$ cat src/rtl/br_ctrl_pkg.sv
// Shared definitions for ID-stage branch control: FSM states and comparator forwarding codes.
package br_ctrl_pkg;

    typedef enum logic {
        RESOLVE = 1'b0,
        WAIT    = 1'b1
    } br_state_t;

    localparam logic [1:0] FWD_RF  = 2'd0;
    localparam logic [1:0] FWD_MEM = 2'd1;
    localparam logic [1:0] FWD_WB  = 2'd2;

endpackage

$ cat src/rtl/id_hazard_detect.sv
// Per-operand RAW hazard check for the ID branch comparator: how many hold cycles are needed
// before the operand is forwardable, and which source feeds the comparator.
module id_hazard_detect
    import br_ctrl_pkg::*;
#(
    parameter int RA_W = 5
) (
    input  logic            id_branch,
    input  logic [RA_W-1:0] rs,
    input  logic            ex_regwrite,
    input  logic            ex_memread,
    input  logic [RA_W-1:0] ex_rd,
    input  logic            mem_regwrite,
    input  logic            mem_memread,
    input  logic [RA_W-1:0] mem_rd,
    input  logic            wb_regwrite,
    input  logic [RA_W-1:0] wb_rd,
    output logic [1:0]      need,
    output logic [1:0]      fwd
);

    logic rs_live;
    logic ex_hit;
    logic mem_hit;
    logic wb_hit;
    logic [1:0] raw_need;

    // rs==0 can never match, so a producer writing x0 is never seen as a hazard.
    assign rs_live = (rs != '0);
    assign ex_hit  = rs_live && (ex_rd == rs);
    assign mem_hit = rs_live && (mem_rd == rs);
    assign wb_hit  = rs_live && (wb_rd == rs);

    always_comb begin
        raw_need = 2'd0;
        fwd      = FWD_RF;
        if (ex_hit && ex_memread) begin
            raw_need = 2'd2;
        end else if (ex_hit && ex_regwrite) begin
            raw_need = 2'd1;
        end else if (mem_hit && mem_memread) begin
            raw_need = 2'd1;
        end else if (mem_hit && mem_regwrite) begin
            fwd = FWD_MEM;
        end else if (wb_hit && wb_regwrite) begin
            fwd = FWD_WB;
        end
    end

    // Forwarding is still reported for non-branches; only the hold request is branch-qualified.
    assign need = id_branch ? raw_need : 2'd0;

endmodule

$ cat src/rtl/id_branch_ctrl.sv
// ID-stage branch sequencer: holds the pipeline until comparator operands are forwardable,
// redirects PC / flushes IF/ID on a taken branch, and keeps saturating branch counters.
module id_branch_ctrl
    import br_ctrl_pkg::*;
#(
    parameter int RA_W  = 5,
    parameter int CNT_W = 32
) (
    input  logic             clk,
    input  logic             rst,
    input  logic             stall_i,
    input  logic             ID_Branch_i,
    input  logic [RA_W-1:0]  ID_rs1_i,
    input  logic [RA_W-1:0]  ID_rs2_i,
    input  logic             EX_RegWrite_i,
    input  logic             EX_MemRead_i,
    input  logic [RA_W-1:0]  EX_rd_i,
    input  logic             MEM_RegWrite_i,
    input  logic             MEM_MemRead_i,
    input  logic [RA_W-1:0]  MEM_rd_i,
    input  logic             WB_RegWrite_i,
    input  logic [RA_W-1:0]  WB_rd_i,
    input  logic             Branch_i,
    output logic [1:0]       fwd1_sel_o,
    output logic [1:0]       fwd2_sel_o,
    output logic             stall_o,
    output logic             pc_sel_o,
    output logic             flush_o,
    output logic [CNT_W-1:0] br_cnt_o,
    output logic [CNT_W-1:0] taken_cnt_o,
    output logic [CNT_W-1:0] hold_cnt_o,
    output logic             dbg_state_o
);

    br_state_t  state;
    logic [1:0] wait_cnt;
    logic [1:0] need1;
    logic [1:0] need2;
    logic [1:0] need;
    logic       active;
    logic       hold;
    logic       resolving;

    id_hazard_detect #(.RA_W(RA_W)) u_hz1 (
        .id_branch   (ID_Branch_i),
        .rs          (ID_rs1_i),
        .ex_regwrite (EX_RegWrite_i),
        .ex_memread  (EX_MemRead_i),
        .ex_rd       (EX_rd_i),
        .mem_regwrite(MEM_RegWrite_i),
        .mem_memread (MEM_MemRead_i),
        .mem_rd      (MEM_rd_i),
        .wb_regwrite (WB_RegWrite_i),
        .wb_rd       (WB_rd_i),
        .need        (need1),
        .fwd         (fwd1_sel_o)
    );

    id_hazard_detect #(.RA_W(RA_W)) u_hz2 (
        .id_branch   (ID_Branch_i),
        .rs          (ID_rs2_i),
        .ex_regwrite (EX_RegWrite_i),
        .ex_memread  (EX_MemRead_i),
        .ex_rd       (EX_rd_i),
        .mem_regwrite(MEM_RegWrite_i),
        .mem_memread (MEM_MemRead_i),
        .mem_rd      (MEM_rd_i),
        .wb_regwrite (WB_RegWrite_i),
        .wb_rd       (WB_rd_i),
        .need        (need2),
        .fwd         (fwd2_sel_o)
    );

    assign need = (need1 > need2) ? need1 : need2;

    // A global stall already freezes the pipeline, so this block stays silent and frozen under it.
    assign active    = !stall_i && !rst;
    assign hold      = active && ((state == WAIT) || (need != 2'd0));
    assign resolving = active && (state == RESOLVE) && ID_Branch_i && (need == 2'd0);

    assign stall_o     = hold;
    assign pc_sel_o    = resolving && Branch_i;
    assign flush_o     = resolving && Branch_i;
    assign dbg_state_o = state;

    always_ff @(posedge clk) begin
        if (rst) begin
            state       <= RESOLVE;
            wait_cnt    <= 2'd0;
            br_cnt_o    <= '0;
            taken_cnt_o <= '0;
            hold_cnt_o  <= '0;
        end else if (!stall_i) begin
            case (state)
                RESOLVE: begin
                    if (need != 2'd0) begin
                        wait_cnt <= need - 2'd1;
                        state    <= (need == 2'd1) ? RESOLVE : WAIT;
                    end
                end
                WAIT: begin
                    wait_cnt <= wait_cnt - 2'd1;
                    if (wait_cnt == 2'd1) state <= RESOLVE;
                end
                default: state <= RESOLVE;
            endcase
            // Counters saturate at all-ones.
            if (resolving && (br_cnt_o != '1)) br_cnt_o <= br_cnt_o + 1'b1;
            if (resolving && Branch_i && (taken_cnt_o != '1)) taken_cnt_o <= taken_cnt_o + 1'b1;
            if (hold && (hold_cnt_o != '1)) hold_cnt_o <= hold_cnt_o + 1'b1;
        end
    end

endmodule
$ cat config.mk
export PLATFORM = ihp-sg13g2
export DESIGN_NAME = id_branch_ctrl
export DESIGN_NICKNAME = d
export VERILOG_FILES = /design/src/rtl/br_ctrl_pkg.sv /design/src/rtl/id_hazard_detect.sv /design/src/rtl/id_branch_ctrl.sv
export SDC_FILE = /design/constraint.sdc
export NUM_CORES = 1
export LEC_CHECK = 0
export ABC_AREA = 0
export CAP_MARGIN = 40
export CORE_MARGIN = 20
export CORE_UTILIZATION = 50
export DETAILED_ROUTE_END_ITERATION = 10
export DONT_BUFFER_PORTS = 1
export HOLD_SLACK_MARGIN = 0.05
export PLACE_DENSITY = 0.7
export RECOVER_POWER = 50
export SLEW_MARGIN = 0
export SYNTH_ARGS = -nofsm -noshare
export SYNTH_HDL_FRONTEND = slang
export SYNTH_SLANG_ARGS = --single-unit
$ cat constraint.sdc
create_clock -name clk -period 1.5 [get_ports clk]
set_input_delay 0.225 -clock clk [delete_from_list [all_inputs] [get_ports clk]]
set_output_delay 0.225 -clock clk [all_outputs]
set_load 0.01 [all_outputs]
==> results of run 1 <==
[power by group through the flow]
stage | Sequential (W) | Clock [W] | Combinational (W)
6_report | 0.00358 | 0.00245 | 0.000255
5_1_grt | 0.00358 | 0.00260 | 0.000278
4_1_cts | 0.00358 | 0.00250 | 0.000190
3_5_place_dp | 0.00362 | 0 | 0.000182
3_3_place_gp | 0.00361 | 0 | 0.000176
2_1_floorplan | 0.00362 | 0 | 0.000167
[cells by family (layout without fill, tap and decap cells)]
family / Yosys count / count (layout) / synth area share (%)
other: 1 / 99 / 0.0631
flip-flops: 99 / 99 / 42.2
multiplexers: 36 / 36 / 5.68
AND/OR/NAND/NOR: 377 / 377 / 32.1
buffers and inverters: 92 / 289 / 6.26
AO/OA/AOI/OAI: 122 / 122 / 10.1
XOR/XNOR: 29 / 29 / 3.66
[per-layer routing]
layer	global-route usage [%]	vias to the layer above
Metal2	24.2	2784
Metal5	0	-
Metal4	0.380	5
Metal1	-	3209
Metal3	13.3	139
[final cells by class]
type | instances | area, um2 | area share [%]
inverter | 46 | 252 | 1.69
tie | 99 | 719 | 4.82
sequential | 99 | 4850 | 32.5
clock inverter | 13 | 70.8 | 0.474
clock buffer | 17 | 749 | 5.02
multi-input combinational | 564 | 6150 | 41.2
timing repair buffer | 213 | 2130 | 14.3
[critical path: cells and delay by family, from the launching register on]
| kind | cells | cell delay [ns] |
|---|---|---|
| flops | 1 | 0.18 |
| simple gates | 6 | 0.98 |
| compound gates | 1 | 0.08 |
| buf+inv | 2 | 0.18 |
[per-stage QoR]
| step | cells | setup WS (ns) |
|---|---|---|
| after global placement | 977 | -0.129 |
| final | 1051 | -0.0377 |
| after floorplan | 854 | -0.0356 |
| after CTS | 1022 | 0.00106 |
| after detailed placement | 977 | -0.189 |
| after global routing | 1051 | -0.173 |
[worst paths after layout]
check	from	to	slack [ns]	cells past startpoint
max	taken_cnt_o[7]	taken_cnt_o[28]	-0.04	9
min	rst	hold_cnt_o[4]	-0.0002	1
max reg2reg	taken_cnt_o[7]	taken_cnt_o[28]	-0.04	9
min reg2reg	wait_cnt[0]	wait_cnt[0]	0.32	1
[cells in the final DEF, fill, tap and decap left out, types with 19 or more instances in the layout]
cell	n
sg13g2_nor3_1	21
sg13g2_nand2_1	49
sg13g2_dfrbpq_1	98
sg13g2_inv_1	58
sg13g2_a21oi_1	50
sg13g2_or3_1	25
sg13g2_nand3_1	33
sg13g2_nor3_2	22
sg13g2_nor2b_1	34
sg13g2_buf_8	19
sg13g2_buf_1	164
sg13g2_buf_16	21
sg13g2_nand4_1	28
sg13g2_tiehi	99
sg13g2_mux2_1	36
sg13g2_xor2_1	25
sg13g2_nor2_1	65
sg13g2_o21ai_1	58
[cell usage after synthesis]
cell type	count	area share [%]
sg13g2_buf_1	24	1.5
sg13g2_nor2b_1	35	2.8
sg13g2_nor3_2	5	0.71
sg13g2_or3_2	2	0.25
sg13g2_buf_4	7	0.88
sg13g2_a21oi_2	1	0.13
sg13g2_nor2_1	67	4.2
sg13g2_nand2b_1	10	0.79
sg13g2_or2_1	10	0.79
sg13g2_nor4_2	8	1.5
sg13g2_and4_1	13	1.6
sg13g2_a21o_1	3	0.33
sg13g2_nand3_1	33	2.6
sg13g2_nand3b_1	7	0.77
sg13g2_buf_8	4	0.82
sg13g2_xor2_1	25	3.2
sg13g2_a21oi_1	52	4.1
sg13g2_nor4_1	8	0.76
sg13g2_nor3_1	38	3.0
sg13g2_nor2b_2	1	0.11
sg13g2_nand4_1	28	2.7
sg13g2_dfrbpq_1	99	42
sg13g2_nand2_2	3	0.28
sg13g2_and2_1	12	0.95
sg13g2_inv_1	46	2.2
sg13g2_buf_2	11	0.87
sg13g2_o21ai_1	58	4.6
sg13g2_tiehi	1	0.063
sg13g2_and3_1	12	1.3
sg13g2_a22oi_1	2	0.19
sg13g2_or4_1	6	0.76
sg13g2_or3_1	25	2.8
sg13g2_xnor2_1	4	0.50
sg13g2_nand2_1	54	3.4
sg13g2_a221oi_1	6	0.76
sg13g2_mux2_1	36	5.7
[what timing repair did]
| action | in CTS | in global routing |
|---|---|---|
| resized for setup | 8 | 73 |
| endpoints found under the hold margin | 10 | 20 |
| endpoints found under the setup margin | 42 | 81 |
| cloned | 0 | 0 |
| setup buffers | 15 | 32 |
| pin swaps | 20 | 49 |
[registers in the layout (all words and copies together), names as in the netlist]
| name | count |
|---|---|
| br_cnt_o | 32 |
| hold_cnt_o | 32 |
| taken_cnt_o | 32 |
| wait_cnt | 2 |
| dbg_state_o | 1 |
==> results.txt, run 1 <==
The via count of the first global-routing pass came out at 5,953. The worst setup path is captured at a flop. For this run, the post-layout net count is 1,075. The post-route clock skew is 0.0166 ns.

The final core utilization came out at 66.9%. The H-tree depth came out at 4. The largest single stage delay on the critical path is 0.23 ns.

The share of final-layout standard cells stronger than drive strength 1 came out at 11.9%. The largest net degree at the start of global routing is 135. The number of standard cells after synthesis is 756.

Pin placement for this block handled 139 I/O pins. The clock-pin slew on the worst setup and hold paths came out at 0.03 ns. The min-delay analysis places its worst path in the category in -> reg. Counting along the longest clock path gives a buffer depth of 2. The max-fanout violation count came to 2. After legalization and detailed placement, the total HPWL measured 19,600 um.

The upper clock frequency limit came out at 0.650 GHz. In this run, synthesis produced a sequential element count of 99. The number of max-capacitance violations reported came out at 0.

Compared with the post-synthesis result, the final layout area differs by 29.7%. The power share of the sequential group is 57.0%. The net switching power is 0.000961 W. Global routing consumed, over all layers together, 9.13% of the routing resources. The part of the total power dissipated in combinational logic came out at 4.1%. Final hold analysis gives a worst-case slack of -0.000232 ns. The highest net fanout along the worst path came out at 3. The highest metal layer carrying signal wires in the routed design is Metal5. After layout, the worst setup slack is -0.0377 ns. The startpoint type of the worst setup path is a flop. The critical-path cell with the highest stage delay is sg13g2_and4_1. The average cell area after synthesis came out at 15.2 um2. The average routed wire per standard cell is 24.8 um.

The post-synthesis cell type count is 36. Fill cells in the final layout number 1,112. In this run, the clock network consumes 39.0% of the power.

Setup repair after global routing could not meet its margin everywhere. The violation count after the first detailed-routing iteration came out at 309. The Metal2 layer wirelength in the final routing came out at 15,100 um.

The count of port buffers added during placement came out at 0. The die covers 36,700 um2. The worst pin sits at a relative slew slack of 79.2%. The root buffer selected by CTS is sg13g2_buf_8. The overall power consumption is 0.00628 W.

The total power divided by cell area came out at 421 nW/um2. The share of the Yosys chip area taken by registers is 42.2%. The number of antenna violations at the first check in global routing is 0. The flow ran to the end, but the final reports show violations. The core footprint is 22,300 um2. The tap cell count came out at 0. The number of remaining DRC errors came out at 0.

The number of warnings issued by yosys is 1. The required time of the critical path came out at 1.68 ns. The total clock buffers created by CTS is 17. The first global-routing pass estimated 38,800 um of wire.

After synthesis the cells add up to 11,500 um2. The starting density of the core is 51.6%. In this run the static leakage power is 544 nW. The clock insertion delay at the later pin of the skew report is 0.31 ns. The switching power as a share of total power is 15.3%. The count of vias placed by the detailed router came out at 6,137.

The detail route stage leaves a number of antenna-violating nets equal to 0. The routed design has 26,100 um of wire. The signal on the critical path passes through nand4_1, buf_4, buf_1, or4_1, nor4_2, and4_1, nand2_2, or3_1, a21oi_1. The transition at the pin with the smallest max-transition slack is 0.521 ns. TritonCTS built the clock tree. The total non-filler cell area in the finished layout is 14,900 um2.

The repair_antennas step left the layout with diodes totalling 0. The post-route minimum period is 1.54 ns. The floorplan row count came out at 39.

The floorplan die height came out at 192 um. The placer's final routability congestion estimate came out at 0.519. The die width came out at 192 um. The placed standard-cell area came out at 13,200 um2. The fraction of the cycle the final worst path needs is 103%. The routed length on Metal4 is 707 um.

Wire segments on Metal3 add up to 10,300 um in the final route. The via count normalized by instance count is 5.84. Data arrives at the worst endpoint at 1.72 ns. The number of setup violations in the final report is 7. The internal power consumption is 0.00532 W. The tree built by TritonCTS fans out to 99 sinks. The final count of hold timing violations came out at 1. The final-report max-slew violation count is 0. The checks that failed: hold timing, fanout limit, setup timing.

The peak ir drop on the vdd network came out at 6.26 mV. The global-route congestion overflow total came out at 0. The setup TNS is -0.100 ns.

The critical setup path kind is reg -> reg. The first detailed-routing pass took 4 iterations.
Note: power is estimated with default switching activity, not from simulation.
==> run 2, diff against run 1 <==
==> constraint.sdc (replaced) <==
create_clock -name clk -period 1.5 [get_ports clk]
set_input_delay 0.225 -clock clk [delete_from_list [all_inputs] [get_ports clk]]
set_output_delay 0.225 -clock clk [all_outputs]
set_load 0.1 [all_outputs]
==> run 2 against run 1 <==
Compared with the run above:
- the flow finishes with violations (fanout limit, setup timing)
- utilization grew 0.84 points
- register-to-register slack lost 0.04 ns
- final area grew 1.3%
- via count grew 0.39%
- highest routed layer is now Metal4
==> results.txt, run 2 (synthesized netlist as in run 1, its figures left out) <==
The count of port buffers added during placement is 0 (unchanged). The leakage dissipation came to 535 nW (-1.6%). The number of antenna violations at the first check in global routing came out at 0 (unchanged). The via count normalized by instance count came to 5.73 (-1.9%).

The deepest clock path buffer count is 2 (unchanged). STA classifies the critical path endpoint as a flop. The first-pass GRT wire length is 40,700 um (+5.0%). The max-fanout violation count came out at 1 (-1).

The starting density of the core came to 51.6% (unchanged). In this run the critical register-to-register path is captured at br_cnt_o[26]. The data arrival time of the critical path came out at 1.75 ns (+0.03 ns). The peak ir drop on the vdd network is 12.4 mV (+98%).

The post-route antenna net violation count is 0 (unchanged). The core footprint is 22,300 um2 (unchanged). The area growth from synthesis to final layout is 31.4%. The startpoint identified for the worst register-to-register timing path is br_cnt_o[8]. The total clock buffers created by CTS came out at 17 (unchanged). The number of remaining DRC errors is 0 (unchanged). Setup repair after global routing could not meet its margin everywhere. The share of final-layout standard cells stronger than drive strength 1 came out at 17.0% (+5.1 points). The violation count after the first detailed-routing iteration came out at 315 (+1.9%). The relative max-transition margin came out at 78.7% (-0.56 points). The tap cell count came to 0 (unchanged). The HPWL reported at the end of detailed placement is 20,400 um (+4.4%). The final count of hold timing violations is 0 (-1). The antenna diode count came out at 0 (unchanged). The total track usage came out at 9.56% (+0.43 points).

The first-pass detailed-route iteration total is 4 (unchanged). The library cells used most frequently in the layout, excluding fill and tap cells, are sg13g2_buf_1, sg13g2_tiehi, sg13g2_nor2_1. The final net count is 1,097 (+2.0%). The final worst-path setup slack is -0.0787 ns (-0.0410 ns). The fraction of the cycle the final worst path needs is 105% (+2.7 points). The H-tree depth is 4 (unchanged). The floorplan die height is 192 um (unchanged). The worst hold path belongs to the class in -> reg. The run finished, with violations left. The clock-pin slew on the worst setup and hold paths came out at 0.03 ns (about the same). The post-route clock skew is 0.00674 ns (-0.00983 ns). The total non-filler cell area in the finished layout is 15,100 um2 (+1.3%). The clock insertion delay at the later pin of the skew report came out at 0.30 ns (about the same). The die width is 192 um (unchanged).

The overall die area is 36,700 um2 (unchanged). The highest net fanout along the worst path is 6 (+3). The count of vias placed by the detailed router is 6,161 (+0.39%). The final-layout fill cell count is 1,109 (-0.27%). The cell depth of the worst flop-to-flop path came out at 9 (unchanged). The number of instances on the worst hold path came out at 1 (unchanged).

The critical path in this run is classified as reg -> reg. The post-route minimum period is 1.58 ns (+0.0410 ns). The largest registers in the layout are br_cnt_o: 32 flops, hold_cnt_o: 32 flops, taken_cnt_o: 32 flops. The floorplan row count is 39 (unchanged). The placed standard-cell area is 13,800 um2 (+4.2%).

The largest net degree at the start of global routing came out at 119 (-12%). The tree is rooted in a sg13g2_buf_8. The via count of the first global-routing pass is 6,039 (+1.4%).

The final wirelength is 26,800 um (+2.4%). TritonCTS built the clock tree. The global-route congestion overflow total is 0 (unchanged).

The number of placed I/O pins came to 139 (unchanged). STA classifies the critical path startpoint as a flop. The final-report max-slew violation count came to 0 (unchanged). The library cell used most frequently in the layout, excluding fill and tap cells, is sg13g2_buf_1. The number of max-capacitance violations reported came to 0 (unchanged).

The placer's final routability congestion estimate is 0.598 (+15%). The worst hold path terminates at hold_cnt_o[28]. The final core utilization was 67.8% (+0.84 points). The number of sinks on the clock net was 99 (unchanged). The total power divided by cell area came out at 419 nW/um2 (-0.56%). The worst hold path begins at rst. The average routed wire per standard cell was 24.9 um (+0.14%). The transition at the pin with the smallest max-transition slack was 0.535 ns (+0.0140 ns). The slack of the worst reg-to-reg path came out at -0.08 ns (-0.04 ns). The upper clock frequency limit came out at 0.633 GHz (-2.6%).

The required time of the critical path is 1.68 ns (about the same). The number of setup violations in the final report came out at 17 (+10). The final reports fail on fanout limit, setup timing.
## run 2: timing repair
action                                  CTS  global route
setup buffers                             8            28
endpoints found under the hold margin    17             0
pin swaps                                13            37
gates resized for setup                  10            37
hold buffers                              2             0
endpoints found under the setup margin   36            63
## run 2: worst max path at each step
stage	startpoint	end	slack, ns	depth (start not counted)
floorplan	ID_rs1_i[1]	fwd1_sel_o[1]	-0.28	4
global placement	ID_rs2_i[2]	hold_cnt_o[2]	-0.25	10
detailed placement	ID_rs2_i[2]	hold_cnt_o[1]	-0.27	10
CTS	br_cnt_o[15]	br_cnt_o[26]	-0.04	9
global route	br_cnt_o[15]	br_cnt_o[26]	-0.20	9
finish	br_cnt_o[8]	br_cnt_o[26]	-0.08	9
## run 2: through the flow
step	power (W)	setup TNS [ns]	cells	setup WS, ns	hold slack, ns
2_1_floorplan	0.00383	-7.08	854	-0.275	0.288
3_3_place_gp	0.00384	-10.28	1004	-0.250	0.306
3_5_place_dp	0.00384	-11.50	1004	-0.272	0.324
4_1_cts	0.00633	-0.120	1045	-0.0352	0.0384
5_1_grt	0.00648	-5.50	1075	-0.202	0.0525
6_report	0.00633	-0.617	1075	-0.0787	0.000179
## run 2: layer usage
metal | wire length [um] | vias to the layer above | track usage (%)
Metal5 | 0 | - | 0
Metal4 | 909 | 0 | 0.380
Metal3 | 11300 | 173 | 14.5
Metal2 | 14500 | 2749 | 24.6
Metal1 | - | 3239 | -
## run 2: critical path, cell delays in order, from the launching register on
cell and delay [ns]:
sg13g2_dfrbpq_1 0.19, sg13g2_and4_1 0.18, sg13g2_nand4_1 0.14, sg13g2_nor4_2 0.18
sg13g2_buf_2 0.13, sg13g2_nor2b_2 0.11, sg13g2_nand4_1 0.15, sg13g2_buf_2 0.15
sg13g2_or3_1 0.15, sg13g2_a21oi_2 0.07
## run 2: cell type report
cell class / count / area [um2] / area share, %
Multi-Input combinational cell: 564 / 6230 / 41.2
Clock buffer: 19 / 764 / 5.06
Timing Repair Buffer: 235 / 2110 / 14.0
Inverter: 46 / 281 / 1.86
Clock inverter: 13 / 70.8 / 0.469
Tie cell: 99 / 719 / 4.76
Sequential cell: 99 / 4940 / 32.7
## run 2: where the power goes
part           switching [W]  total, W  internal, W
registers         0.00000197   0.00359      0.00359
logic               0.000159  0.000259     0.000100
clock network       0.000843   0.00248      0.00164
==> run 3, diff against run 2 <==
--- a/config.mk
+++ b/config.mk
@@ -14,6 +14,7 @@
 export HOLD_SLACK_MARGIN = 0.05
 export PLACE_DENSITY = 0.7
 export RECOVER_POWER = 50
+export SETUP_SLACK_MARGIN = 0.3
 export SLEW_MARGIN = 0
 export SYNTH_ARGS = -nofsm -noshare
 export SYNTH_HDL_FRONTEND = slang
==> run 3 against run 2 <==
Compared with the run above:
- critical endpoint is now br_cnt_o[16]
- via count grew 4.8%
- final area is 5.7% higher
- maximum frequency fell by 1.1%
- critical path depth increased by 1
- the flow finishes with violations (hold timing, fanout limit, setup timing)
- count of clock-buffer cells in the layout unchanged
- cell count increased by 3.7%
==> results.txt, run 3 (synthesized netlist as in run 1, its figures left out) <==
The flow ran to the end, but the final reports show violations. The checks that failed: hold timing, fanout limit, setup timing. The number of setup violations in the final report is 33 (+16). The fraction of the cycle the final worst path needs came out at 106% (+1.2 points). The number of placed I/O pins came out at 139 (unchanged). The relative max-transition margin came out at 78.6% (about the same). Setup repair after global routing could not meet its margin everywhere.

The post-route clock skew is 0.0237 ns (+0.0170 ns). The floorplan die height came out at 192 um (unchanged). The most common library cell in the layout ignoring fill and taps is sg13g2_buf_1.

TritonCTS built the clock tree. The slowest stage of the critical path is the sg13g2_nand4_1 cell. The core footprint is 22,300 um2 (unchanged).

The average routed wire per standard cell was 24.8 um (-0.45%). The number of max-capacitance violations reported was 0 (unchanged). The final net count came out at 1,137 (+3.6%). The count of port buffers added during placement came out at 0 (unchanged). The share of final-layout standard cells stronger than drive strength 1 came to 21.3% (+4.2 points). The global-route congestion overflow total is 0 (unchanged). The overall power consumption is 0.00637 W (+0.61%). STA classifies the critical path endpoint as a flop.

The antenna diode count came out at 0 (unchanged). The violation count after the first detailed-routing iteration came to 482 (+53%). The final-report max-slew violation count is 0 (unchanged). The die width is 192 um (unchanged). The total clock buffers created by CTS is 17 (unchanged). The critical path is of the in -> reg type. The delay contributed by the slowest stage of the critical path came to 0.23 ns (+0.04 ns). The leakage dissipation was 496 nW (-7.4%). The tap cell count came out at 0 (unchanged). The root buffer selected by CTS is sg13g2_buf_8. The starting density of the core came out at 51.6% (unchanged).

The multi-input combinational cell area came to 6330 um2 (+1.7%). The peak ir drop on the vdd network came out at 7.89 mV (-36%). The final count of hold timing violations came to 1 (+1). The total track usage came to 9.86% (+0.29 points).

The number of antenna violations at the first check in global routing is 0 (unchanged). The area growth from synthesis to final layout came out at 38.8%. In the final layout, the registers with the most flip-flops are br_cnt_o: 32 flops, hold_cnt_o: 32 flops, taken_cnt_o: 32 flops. The total power divided by cell area is 399 nW/um2 (-4.8%). The final-layout worst hold slack came out at -0.00520 ns (-0.00538 ns). The floorplan row count came to 39 (unchanged). The post-route antenna net violation count is 0 (unchanged). The number of sinks on the clock net was 99 (unchanged). The HPWL reported at the end of detailed placement came out at 19,900 um (-2.3%). The transition at the pin with the smallest max-transition slack was 0.536 ns (+0.00121 ns). The deepest clock path buffer count came out at 2 (unchanged). The buffer and inverter count on the worst path is 3 (+1). The placer's final routability congestion estimate is 0.580 (-3.1%). The largest net degree at the start of global routing is 135 (+13%).

The first-pass GRT wire length is 42,000 um (+3.1%). The overall die area is 36,700 um2 (unchanged). The final core utilization came out at 71.6% (+3.8 points). The clock-pin slew on the worst setup and hold paths is 0.03 ns (about the same).

The post-place setup slack is -0.209 ns (+0.0632 ns). The tightest min-delay check is of the in -> reg type. The required time of the critical path came to 1.69 ns (about the same).

The setup TNS came out at -1.15 ns (-0.534 ns). The startpoint type of the worst setup path is a primary input. The Metal2 layer wirelength in the final routing is 15,200 um (+4.6%). The clock insertion delay at the later pin of the skew report came out at 0.31 ns (about the same). The final-layout fill cell count is 1,046 (-5.7%). The via count of the first global-routing pass was 6,282 (+4.0%). The routed length on Metal4 is 1090 um (+20%).

The post-route minimum period came out at 1.60 ns (+0.0182 ns). The top cell types in the final layout, fill and taps aside, are sg13g2_buf_1, sg13g2_tiehi, sg13g2_nor2_1. The first-pass detailed-route iteration total came to 4 (unchanged). The via count normalized by instance count is 5.79 (+1.0%). The data arrival time of the critical path is 1.79 ns (+0.04 ns). The final worst-path setup slack came out at -0.0969 ns (-0.0182 ns). The footprint of the flip-flops and latches is 4950 um2 (+0.37%).

The highest net fanout along the worst path is 5 (-1). Walking the worst path, the cells encountered are nor4_2, a221oi_1, a22oi_1, buf_1, or2_1, nand4_1, buf_2, buf_8, nor3_2, mux2_1. The gate family responsible for the most delay along the worst path is simple AND/OR/NAND/NOR gates. The count of vias placed by the detailed router came out at 6,454 (+4.8%). The H-tree depth is 4 (unchanged). The max-fanout violation count is 1 (unchanged). The upper clock frequency limit is 0.626 GHz (-1.1%). The Metal3 wirelength from detailed routing came out at 11,300 um (+0.21%). The final wirelength is 27,600 um (+3.3%). The number of remaining DRC errors is 0 (unchanged).
==> run 3: changes by cell type in the layout (fill, tap and decap cells not counted), sizes merged <==
cell / previous run / this run
buf: 253 / 294
dlygate4sd3: 1 / 0
==> run 3: layout make-up <==
class                      instances  share of cell area, %
clock inverter                    13                  0.443
tie                               99                   4.50
timing repair buffer             275                   17.8
sequential                        99                   31.0
inverter                          46                   1.79
multi-input combinational        564                   39.7
clock buffer                      19                   4.79
==> run 3: final timing paths <==
check | start | endpoint | slack, ns | depth (start not counted)
max reg2reg | br_cnt_o[3] | br_cnt_o[30] | -0.07 | 11
max | ID_rs2_i[1] | br_cnt_o[16] | -0.1 | 10
min reg2reg | wait_cnt[1] | wait_cnt[1] | 0.33 | 2
min | rst | taken_cnt_o[6] | -0.005 | 1
==> run 3: layer usage <==
layer	part of all wire, %	global-route usage, %
Metal2	55	25.9
Metal3	41	14.7
Metal4	3.9	0.196
Metal5	0	0
==> run 3: where the power goes <==
group / internal [W] / switching, W
sequential: 0.00359 / 0.00000186
clock: 0.00164 / 0.000848
combinational: 0.000127 / 0.000163
==> run 3: timing repair <==
item / CTS / global route
pin swaps: 49 / 57
gates resized for setup: 81 / 44
setup buffers: 54 / 29
hold endpoints to repair: 32 / 6
setup endpoints to repair: 103 / 121
==> run 3: through the flow <==
stage / cells / cell area, um2
after global routing: 1115 / 16000
after CTS: 1086 / 15600
after global placement: 1000 / 13800
after floorplan: 854 / 12900
after detailed placement: 1000 / 13800
final: 1115 / 16000
